### config.mk
export PLATFORM = ihp-sg13g2
export DESIGN_NAME = pc_sequencer
export DESIGN_NICKNAME = d
export VERILOG_FILES = /design/src/rtl/riscv_pkg.sv /design/src/rtl/pc_redirect_buf.sv /design/src/rtl/pc_sequencer.sv
export SDC_FILE = /design/constraint.sdc
export NUM_CORES = 1
export LEC_CHECK = 0
export BUFFER_PORTS_ARGS = -buffer_cell sg13g2_buf_1
export CAP_MARGIN = 15
export CORE_MARGIN = 24
export CORE_UTILIZATION = 35
export DETAILED_ROUTE_END_ITERATION = 16
export PLACE_DENSITY_LB_ADDON = 0.25
export SETUP_SLACK_MARGIN = 0.05
export SKIP_LAST_GASP = 1
export SLEW_MARGIN = 20
export SYNTH_ARGS = -nofsm -noshare
export SYNTH_HDL_FRONTEND = slang
export SYNTH_SLANG_ARGS = --single-unit
### constraint.sdc
create_clock -name clk -period 1.15 [get_ports clk]
set_input_delay 0.1725 -clock clk [delete_from_list [all_inputs] [get_ports clk]]
set_output_delay 0.1725 -clock clk [all_outputs]
set_load 0.05 [all_outputs]
### src/rtl/riscv_pkg.sv
// Shared fetch-sequencer types and defaults used by pc_sequencer and its
// pending-redirect buffer.
package riscv_pkg;

  typedef enum logic [1:0] {
    BOOT     = 2'd0,
    RUN      = 2'd1,
    WAIT_GNT = 2'd2
  } pcseq_state_e;

  localparam logic [31:0] RESET_PC_DEFAULT = 32'h0000_0000;
  localparam logic [31:0] TRAP_VEC_DEFAULT = 32'h0000_0100;
  localparam logic [31:0] INSTR_BYTES      = 32'd4;

  // Misaligned redirect targets are vectored to the trap address.
  function automatic logic [31:0] sel_target(input logic [31:0] target,
                                             input logic [31:0] trap_vec);
    return (target[1:0] != 2'b00) ? trap_vec : target;
  endfunction

endpackage

### src/rtl/pc_redirect_buf.sv
// Pending redirect target: captured while a fetch is still un-granted, later
// overwritten by any newer redirect, released when the stale fetch is granted.
module pc_redirect_buf (
  input  logic        clk,
  input  logic        rst_n,
  input  logic        load_i,
  input  logic        clear_i,
  input  logic [31:0] target_i,
  output logic        valid_o,
  output logic [31:0] target_o
);

  always_ff @(posedge clk or negedge rst_n) begin
    if (!rst_n) begin
      valid_o  <= 1'b0;
      target_o <= 32'h0;
    end else if (load_i) begin
      valid_o  <= 1'b1;
      target_o <= target_i;
    end else if (clear_i) begin
      valid_o  <= 1'b0;
    end
  end

endmodule

### src/rtl/pc_sequencer.sv
// Fetch PC sequencer: advances the PC on granted fetches, applies EX-stage
// redirects, and defers a redirect until an outstanding fetch is granted.
module pc_sequencer
  import riscv_pkg::*;
#(
  parameter logic [31:0] RESET_PC = RESET_PC_DEFAULT,
  parameter logic [31:0] TRAP_VEC = TRAP_VEC_DEFAULT,
  parameter int          CNT_W    = 16
) (
  input  logic             clk,
  input  logic             rst_n,
  input  logic             stall_i,
  input  logic             ex_valid_i,
  input  logic             pc_sel_i,
  input  logic [31:0]      branch_target_i,
  output logic             imem_req_o,
  output logic [31:0]      imem_addr_o,
  input  logic             imem_gnt_i,
  output logic [31:0]      pc_o,
  output logic             flush_o,
  output logic             fetch_kill_o,
  output logic             misalign_o,
  output logic [CNT_W-1:0] redirect_cnt_o
);

  pcseq_state_e state_q;
  logic [31:0]  pc_q;
  logic         outstanding_q;
  logic         redir;
  logic         misaligned;
  logic [31:0]  tgt;
  logic         pend_valid;
  logic [31:0]  pend_target;
  logic         pend_load;
  logic         pend_clear;
  logic         req_stuck;

  assign redir      = ex_valid_i & pc_sel_i & (state_q != BOOT);
  assign misaligned = (branch_target_i[1:0] != 2'b00);
  assign tgt        = sel_target(branch_target_i, TRAP_VEC);

  // A request raised but not yet granted must be held, even under stall.
  always_comb begin
    imem_req_o = 1'b0;
    case (state_q)
      RUN:      imem_req_o = ~stall_i | outstanding_q;
      WAIT_GNT: imem_req_o = 1'b1;
      default:  imem_req_o = 1'b0;
    endcase
  end

  assign req_stuck    = imem_req_o & ~imem_gnt_i;
  assign flush_o      = redir;
  assign fetch_kill_o = pend_valid & imem_gnt_i;
  assign pc_o         = pc_q;
  assign imem_addr_o  = pc_q;

  // A same-cycle grant releases the buffer; the new target goes straight to pc.
  assign pend_load  = redir & req_stuck & (state_q != BOOT);
  assign pend_clear = (state_q == WAIT_GNT) & imem_gnt_i;

  pc_redirect_buf u_redirect_buf (
    .clk      (clk),
    .rst_n    (rst_n),
    .load_i   (pend_load),
    .clear_i  (pend_clear),
    .target_i (tgt),
    .valid_o  (pend_valid),
    .target_o (pend_target)
  );

  always_ff @(posedge clk or negedge rst_n) begin
    if (!rst_n) begin
      state_q        <= BOOT;
      pc_q           <= RESET_PC;
      outstanding_q  <= 1'b0;
      misalign_o     <= 1'b0;
      redirect_cnt_o <= '0;
    end else begin
      misalign_o <= redir & misaligned;
      if (redir && (redirect_cnt_o != {CNT_W{1'b1}}))
        redirect_cnt_o <= redirect_cnt_o + {{(CNT_W-1){1'b0}}, 1'b1};

      case (state_q)
        BOOT: begin
          state_q       <= RUN;
          outstanding_q <= 1'b0;
        end
        RUN: begin
          outstanding_q <= 1'b0;
          if (redir) begin
            if (req_stuck) state_q <= WAIT_GNT;
            else           pc_q    <= tgt;
          end else if (imem_req_o && imem_gnt_i) begin
            pc_q <= pc_q + INSTR_BYTES;
          end else begin
            outstanding_q <= req_stuck;
          end
        end
        WAIT_GNT: begin
          outstanding_q <= 1'b0;
          if (imem_gnt_i) begin
            pc_q    <= redir ? tgt : pend_target;
            state_q <= RUN;
          end
        end
        default: begin
          state_q       <= BOOT;
          outstanding_q <= 1'b0;
        end
      endcase
    end
  end

endmodule

==> impl_metrics.yaml, run 1 <==
outcome:
  outcome: "finished with violations"
  violations: "fanout limit, setup timing"
sta:
  rsz0062_at_grt: "yes"
  fin_hold_ws_ps: 74.90
  fin_setup_tns_ps: -2374
  maxSlewHeadroom_pct: 88.87
  fmax_ghz: 0.8048
  setup_ws_ps: -92.62
  tightest_slew_ps: 279.1
  setup_viol: 48
  fin_crit_sh_pct: 108.1
  finalMaxSlewViolations: 0
  fin_crit_ps: 1243
  drv_fanout: 1
  hold_viol_final: 0
  fin_skew_ps: 4.692
final_layout:
  final_common_cell: "buf_1"
  fin_util_pct: 52.79
  fin_area_mm2: 0.01249
  syn_to_final_growth_pct: 45.20
  drive_above_1_share_pct: 25.77
  final_nets: 840
  layout_common_cells: "208 x buf_1, 61 x o21ai_1, 47 x dfrbpq_1, 44 x buf_8, 44 x buf_2"
  antennaDiodeCount: 0
setup_path:
  critPathArrivalTime_ps: 1420
  crit_path_max_incr_delay_ps: 200
  end_kind: "flop"
  startpoint_type: "flop"
  critical_path_class: "reg -> reg"
  crit_top_cell: "buf_1"
  slowest_stage: "dfrbpq_2"
  path_cells: "buf_8 > nand2b_1 > o21ai_1 > buf_1 > nand3_1 > buf_4 > buf_16 > buf_1 > mux2_1"
  crit_fanout: 7
  required_ps: 1320
route:
  route.metal4.wl_um: 663
  drc: 0
  metal3RoutedLength_mm: 10.71
  wl_metal2_mm: 12.62
  dr.first_iter.drc_count: 299
  drtAntennaViolNets: 0
  via_per_inst: 5.999
  top_layer: "Metal4"
  vias: 4889
  drt_pass1_iterations: 4
  wl_mm: 23.99
  wire_per_inst_um: 29.44
placement:
  postPlaceCellArea_mm2: 0.01033
  dpl.hpwl_mm: 17.99
  gp_congestion: 0.5397
  dp_slack_ps: -139.3
  io_buffers: 117
grt:
  antenna_found_initial: 0
  grt_use_total_pct: 7.491
  grt_pass1_wl_mm: 35.64
  overflow: 0
  grt_pass1_vias: 5131
  grt_start_max_net_pins: 17
pwr:
  power_leakage_nw: 798.3
  p_per_area_mw_per_mm2: 857.2
  swShare_pct: 28.51
  p_sw_mw: 3.053
  clkPwrFrac_pct: 28.9
  p_comb_share_pct: 26.9
  ir_worst_vdd_mv: 14.28
  sequentialPowerShare_pct: 44.3
  internal_power_mw: 7.653
clocking:
  numCtsBuffers: 17
  h-tree-depth: 4
  holdBufCountCts: 0
  clk_path_buf_depth: 2
  clock-root-buffer: "buf_8"
  cts.clk_slew.worst_paths_ps: 30
  clk_latency_ps: 300
  cts_num_sinks: 81
  cts_tree: "built"
synth:
  ys_seq_area_share_pct: 46.13
  yosysWarnings: 1
  netlist_top_cells_area: "dfrbpq_1 46%, o21ai_1 6.4%, mux2_1 5.3%"
  syn-instance-count: 542
  synth_seq_cells: 81
  synth.top_cell.area_share_pct: 46.13
  postSynthAreaPerCell_um2: 15.87
  yosys.area.top_type: "dfrbpq_1"
  synthesis.area_mm2: 0.008602
  ys.flop_type: "dfrbpq_1"
  synth_cell_types: 31
floorplan:
  die-height_um: 204.8
  fp-row-count: 40
  fp.coreArea_mm2: 0.02366
  io_pins: 122
  start_util_pct: 36.36
  dieArea_mm2: 0.04193
  tapCellCount: 0
  die_x_um: 204.8
job:
  maxCapViolations: 0
worst_hold_path:
  holdCritPathClass: "in -> reg"
## power by group through the flow
| stage | clock network (mW) | registers [mW] | logic [mW] |
|---|---|---|---|
| 2_1_floorplan | 0 | 5.30 | 1.18 |
| 3_3_place_gp | 0 | 4.78 | 2.40 |
| 3_5_place_dp | 0 | 4.79 | 2.42 |
| 4_1_cts | 3.13 | 4.73 | 2.73 |
| 5_1_grt | 3.25 | 4.78 | 3.07 |
| 6_report | 3.09 | 4.74 | 2.88 |
## cell type report
type	instances	area [um2]
fillers	1333	11170
multi-input cells	362	4046
flip-flops and latches	81	4030
repair buffers	319	3456
clock buffers	17	749.3
inverters	17	97.98
clock inverters	15	81.65
tie cells	4	29.03
## critical path, delay by kind of cell (launching register included)
family                 cells  cell delay [ps]
and+or+nand+nor            2              180
buffers and inverters      5              480
muxes                      1              140
DFF                        1              200
AOI/OAI and AO/OA          1              120
## state kept, by name, indices dropped and copies added (netlist names)
| register | count |
|---|---|
| imem_addr_o | 30 |
| misalign_o | 1 |
| outstanding_q | 1 |
| redirect_cnt_o | 16 |
| state_q | 2 |
| u_redirect_buf.target_o | 30 |
| u_redirect_buf.valid_o | 1 |
## metrics by stage
stage	cells	power, mW
2_1_floorplan	545	6.473
3_3_place_gp	721	7.179
3_5_place_dp	722	7.212
4_1_cts	799	10.59
5_1_grt	815	11.10
6_report	815	10.71
## metal layers
metal / GRT usage [%] / vias to the layer above
Metal5: 0 / -
Metal1: - / 2505
Metal2: 18.30 / 2267
Metal3: 12.27 / 117
Metal4: 0.02099 / 0
## cell families (layout without fill, tap and decap cells)
group / count (synthesis) / count (layout) / share of synthesized area, %
buffers and inverters: 98 / 368 / 9.598
DFF: 81 / 81 / 46.13
xor gates and xnor gates: 11 / 11 / 1.856
AOI/OAI and AO/OA: 127 / 127 / 15.06
and+or+nand+nor: 199 / 199 / 22.00
muxes: 25 / 25 / 5.273
other: 1 / 4 / 0.08437
## cells in the mapped netlist, types with 11 or more instances
cell and count:
buf_2 26, and2_1 27, nand3_1 20, nand4_1 25, buf_1 44, dfrbpq_1 81, and4_1 15, mux2_1 25
a221oi_1 16, a22oi_1 11, a21oi_1 29, nor2_1 30, nand2_1 34, o21ai_1 61, inv_1 17
## worst paths after layout
path / slack, ps / to / startpoint / depth (start not counted)
max in group asynchronous: 410 / redirect_cnt_o[11] / rst_n / 4
worst max-delay path: -90 / u_redirect_buf.target_o[9] / state_q[1] / 9
min in group asynchronous: 240 / state_q[0] / rst_n / 1
worst min-delay path: 70 / u_redirect_buf.target_o[18] / branch_target_i[18] / 3
worst min register to register: 280 / u_redirect_buf.target_o[18] / u_redirect_buf.target_o[18] / 2
worst max register to register: -90 / u_redirect_buf.target_o[9] / state_q[1] / 9
## what timing repair did
| item | CTS | global route |
|---|---|---|
| hold endpoints to repair | 0 | 0 |
| pin swaps | 38 | 33 |
| setup buffers | 46 | 20 |
| resized for setup | 85 | 57 |
| endpoints found under the setup margin | 71 | 97 |
| cloned | 0 | 0 |
No activity file was read; power rests on OpenSTA's default activity.
==> inputs of run 2 (changes only) <==
==> constraint.sdc (replaced) <==
create_clock -name clk -period 1.15 [get_ports clk]
set_input_delay 0.1725 -clock clk [delete_from_list [all_inputs] [get_ports clk]]
set_output_delay 0.1725 -clock clk [all_outputs]
set_load 0.01 [all_outputs]
==> impl_metrics.yaml, run 2 (synthesis results as in run 1) <==
route:
  dr.first_iter.drc_count: 298
  via_per_inst: 6.098
  drt_pass1_iterations: 4
  wl_mm: 23.41
  vias: 4903
  drtAntennaViolNets: 0
  wire_per_inst_um: 29.11
  drc: 0
clocking:
  numCtsBuffers: 17
  cts_num_sinks: 81
  h-tree-depth: 4
  clk_latency_ps: 300
  cts.clk_slew.worst_paths_ps: 30
  clk_path_buf_depth: 2
  cts_tree: "built"
  clock-root-buffer: "buf_8"
pwr:
  total_power_mw: 9.764
  clkPwrFrac_pct: 32.1
  p_sw_mw: 2.272
  internal_power_mw: 7.491
  power_leakage_nw: 805.9
  p_comb_share_pct: 19.6
  ir_worst_vdd_mv: 6.472
  p_per_area_mw_per_mm2: 790.8
  sequentialPowerShare_pct: 48.3
  swShare_pct: 23.27
final_layout:
  multi_input_area_mm2: 0.004059
  nFillCells: 1319
  final_common_cell: "buf_1"
  seq_area_mm2: 0.004006
  antennaDiodeCount: 0
  drive_above_1_share_pct: 22.01
  layout_common_cells: "224 x buf_1, 61 x o21ai_1, 60 x dfrbpq_1, 34 x buf_8, 30 x buf_2"
  final_nets: 829
  syn_to_final_growth_pct: 43.54
  final_cell_count_no_fill: 804
job:
  maxCapViolations: 0
grt:
  overflow: 0
  antenna_found_initial: 0
  grt_use_total_pct: 7.272
  grt_pass1_wl_mm: 34.80
  grt_pass1_vias: 4991
  grt_start_max_net_pins: 17
setup_path:
  critPathArrivalTime_ps: 1370
  critical_path_class: "reg -> reg"
  r2r_end: "imem_addr_o[15]"
  crit_fanout: 4
  startpoint_type: "flop"
  r2r-start: "imem_addr_o[2]"
  r2r_cells: 7
  required_ps: 1310
  reg2reg_setup_slack_ps: -60
  end_kind: "flop"
floorplan:
  die-height_um: 204.8
  io_pins: 122
  fp-row-count: 40
  fp.coreArea_mm2: 0.02366
  dieArea_mm2: 0.04193
  tapCellCount: 0
  start_util_pct: 36.36
  die_x_um: 204.8
sta:
  setup_ws_ps: -55.79
  maxSlewHeadroom_pct: 91.04
  rsz0062_at_grt: "yes"
  setup_viol: 25
  tightest_slew_ps: 224.6
  fin_skew_ps: 5.118
  hold_viol_final: 0
  fin_hold_ws_ps: 75.57
  finalMaxSlewViolations: 0
  fin_crit_ps: 1206
  fmax_ghz: 0.8293
  drv_fanout: 1
  fin_crit_sh_pct: 104.9
outcome:
  outcome: "finished with violations"
  violations: "fanout limit, setup timing"
worst_hold_path:
  whs_endpoint: "u_redirect_buf.target_o[18]"
  min_path_cells: 3
  holdCritPathClass: "in -> reg"
  hold_start: "branch_target_i[18]"
placement:
  dp_slack_ps: -125.2
  dpl.hpwl_mm: 18.08
  place_inst: 736
  io_buffers: 117
  gp_congestion: 0.5292
run 2: changes by cell type in the layout (fill, tap and decap cells not counted), sizes merged:
cell	delta
buf	-11
run 2: area by class of cell:
cell class                 count  share of cell area [%]
sequential                    81                   32.45
multi-input combinational    362                   32.87
tie                            4                  0.2351
clock inverter                15                  0.6613
clock buffer                  17                   6.069
timing repair buffer         308                   26.89
inverter                      17                  0.8229
run 2: worst max path at each step:
stage | startpoint | endpoint | slack [ps] | cells past startpoint
final | imem_addr_o[2] | imem_addr_o[15] | -60 | 7
after global routing | imem_addr_o[3] | imem_addr_o[15] | -130 | 7
after CTS | state_q[1] | flush_o | -20 | 5
after detailed placement | pc_sel_i | u_redirect_buf.target_o[19] | -130 | 8
after global placement | pc_sel_i | u_redirect_buf.target_o[21] | -110 | 8
after floorplan | imem_addr_o[2] | imem_addr_o[26] | -10 | 8
run 2: critical path, stage by stage (launching register included):
cell and delay [ps]:
dfrbpq_2 190, and4_2 240, buf_8 100, nand4_1 140
buf_1 120, nor4_2 110, a221oi_1 70, o21ai_1 100
run 2: repair_timing:
item	4_1_cts	5_1_grt
pin swaps	37	45
setup endpoints to repair	69	79
endpoints found under the hold margin	0	0
cloned	0	0
resized for setup	61	86
setup buffers	21	20
hold buffers	0	0
run 2: per-layer routing:
layer,GRT usage [%],vias up,wire length [um]
Metal1,-,2479,-
Metal2,17.59,2291,11910
Metal3,11.98,130,10520
Metal4,0.1154,3,956
Metal5,0,-,21
run 2: power by group through the flow:
stage / logic, mW / clock network, mW / registers (mW)
after floorplan: 0.845 / 0 / 4.80
after global placement: 1.66 / 0 / 4.70
after detailed placement: 1.68 / 0 / 4.72
after CTS: 1.79 / 3.18 / 4.70
after global routing: 2.10 / 3.28 / 4.76
final: 1.91 / 3.14 / 4.72
run 2: per-stage QoR:
step | util [%] | setup TNS, ps | cell area (um2)
5_1_grt | 52.19 | -4209 | 12350
3_3_place_gp | 43.45 | -3477 | 10280
6_report | 52.19 | -334.3 | 12350
3_5_place_dp | 43.45 | -4181 | 10280
2_1_floorplan | - | -23.79 | 8727
4_1_cts | 49.23 | -51.05 | 11650
==> inputs of run 3 (changes only) <==
RECOVER_POWER = 100   (was unset)
==> impl_metrics.yaml, run 3 (synthesis results as in run 1) <==
placement:
  io_buffers: 117
  gp_congestion: 0.5292
  dp_slack_ps: -125.2
  place_inst: 736
  dpl.hpwl_mm: 18.08
final_layout:
  final_cell_count_no_fill: 804
  antennaDiodeCount: 0
  final_common_cell: "buf_1"
  final_nets: 829
  drive_above_1_share_pct: 20.77
  nFillCells: 1325
  layout_common_cells: "230 x buf_1, 64 x dfrbpq_1, 61 x o21ai_1, 33 x buf_8, 29 x inv_1"
  syn_to_final_growth_pct: 43.09
grt:
  antenna_found_initial: 0
  overflow: 0
  grt_use_total_pct: 7.272
  grt_pass1_wl_mm: 34.80
  grt_start_max_net_pins: 17
  grt_pass1_vias: 4991
sta:
  fin_skew_ps: 3.857
  drv_fanout: 1
  fin_setup_tns_ps: -311.1
  fmax_ghz: 0.8312
  setup_ws_ps: -53.11
  maxSlewHeadroom_pct: 90.05
  rsz0062_at_grt: "yes"
  hold_viol_final: 0
  fin_crit_ps: 1203
  finalMaxSlewViolations: 0
  setup_viol: 23
  tightest_slew_ps: 249.6
  fin_crit_sh_pct: 104.6
  fin_hold_ws_ps: 74.98
floorplan:
  dieArea_mm2: 0.04193
  fp.coreArea_mm2: 0.02366
  die_x_um: 204.8
  start_util_pct: 36.36
  die-height_um: 204.8
  io_pins: 122
  fp-row-count: 40
  tapCellCount: 0
setup_path:
  required_ps: 1310
  critical_path_class: "reg -> reg"
  slowest_stage: "and4_2"
  crit_path_max_incr_delay_ps: 240
  path_delay_family: "simple AND/OR/NAND/NOR gates"
  path_cells: "and4_2 > buf_8 > nand4_1 > buf_1 > nor4_2 > a221oi_1 > o21ai_1"
  end_kind: "flop"
  crit_fanout: 4
  critPathArrivalTime_ps: 1370
  startpoint_type: "flop"
  cp_num_buf_inv: 2
job:
  maxCapViolations: 0
clocking:
  numCtsBuffers: 17
  cts.clk_slew.worst_paths_ps: 30
  holdBufCountCts: 0
  cts_tree: "built"
  clk_path_buf_depth: 2
  clk_latency_ps: 300
  clock-root-buffer: "buf_8"
  cts_num_sinks: 81
  h-tree-depth: 4
route:
  drt_pass1_iterations: 4
  via_per_inst: 6.097
  drtAntennaViolNets: 0
  vias: 4902
  wire_per_inst_um: 29.08
  wl_mm: 23.38
  dr.first_iter.drc_count: 278
  drc: 0
pwr:
  ir_worst_vdd_mv: 6.972
  p_per_area_mw_per_mm2: 791.9
  power_leakage_nw: 806.5
outcome:
  violations: "fanout limit, setup timing"
  outcome: "finished with violations"
worst_hold_path:
  holdCritPathClass: "in -> reg"
[run 3: per-stage QoR]
step / util, % / power [mW] / area, um2
floorplan: - / 5.645 / 8727
global placement: 43.45 / 6.366 / 10280
detailed placement: 43.45 / 6.403 / 10280
CTS: 49.23 / 9.673 / 11650
global route: 52.02 / 10.12 / 12310
finish: 52.02 / 9.748 / 12310
[run 3: final timing paths]
check                                            startpoint                          end  cells past startpoint  slack (ps)
max in group asynchronous                             rst_n  u_redirect_buf.target_o[13]                      4         260
worst max-delay path                         imem_addr_o[2]              imem_addr_o[15]                      7         -50
worst min register to register  u_redirect_buf.target_o[17]  u_redirect_buf.target_o[17]                      2         290
min in group asynchronous                             rst_n              imem_addr_o[23]                      2         300
worst min-delay path                    branch_target_i[18]  u_redirect_buf.target_o[18]                      3          70
worst max register to register               imem_addr_o[2]              imem_addr_o[15]                      7         -50
[run 3: per-layer routing]
metal | wire (um) | share of wire [%] | global-route usage [%]
Metal5 | 33 | 0.14 | 0
Metal4 | 774 | 3.3 | 0.1154
Metal3 | 10530 | 45 | 11.98
Metal2 | 12040 | 51 | 17.59
[run 3: worst min-delay path: cells and delay by family]
kind                   cells  cell delay (ps)
AO/OA/AOI/OAI              1               60
buffers and inverters      1               50
AND/OR/NAND/NOR            1               50
[run 3: where the power goes]
group | switching (mW) | internal (mW)
clock network | 1.01 | 2.12
registers | 0.221 | 4.49
logic | 1.03 | 0.873
total | 2.27 | 7.48
[run 3: cell type report]
type                            count  area (um2)  area share [%]
Inverter                           17       101.6          0.8255
Timing Repair Buffer              308        3290           26.72
Tie cell                            4       29.03          0.2358
Clock buffer                       17       749.3           6.088
Clock inverter                     15       81.65          0.6633
Multi-Input combinational cell    362        4059           32.97
Sequential cell                    81        3999           32.49
[run 3: what timing repair did]
item | in CTS | in global routing
pin swaps | 37 | 45
setup endpoints to repair | 69 | 79
resized for setup | 61 | 86
setup buffers | 21 | 20
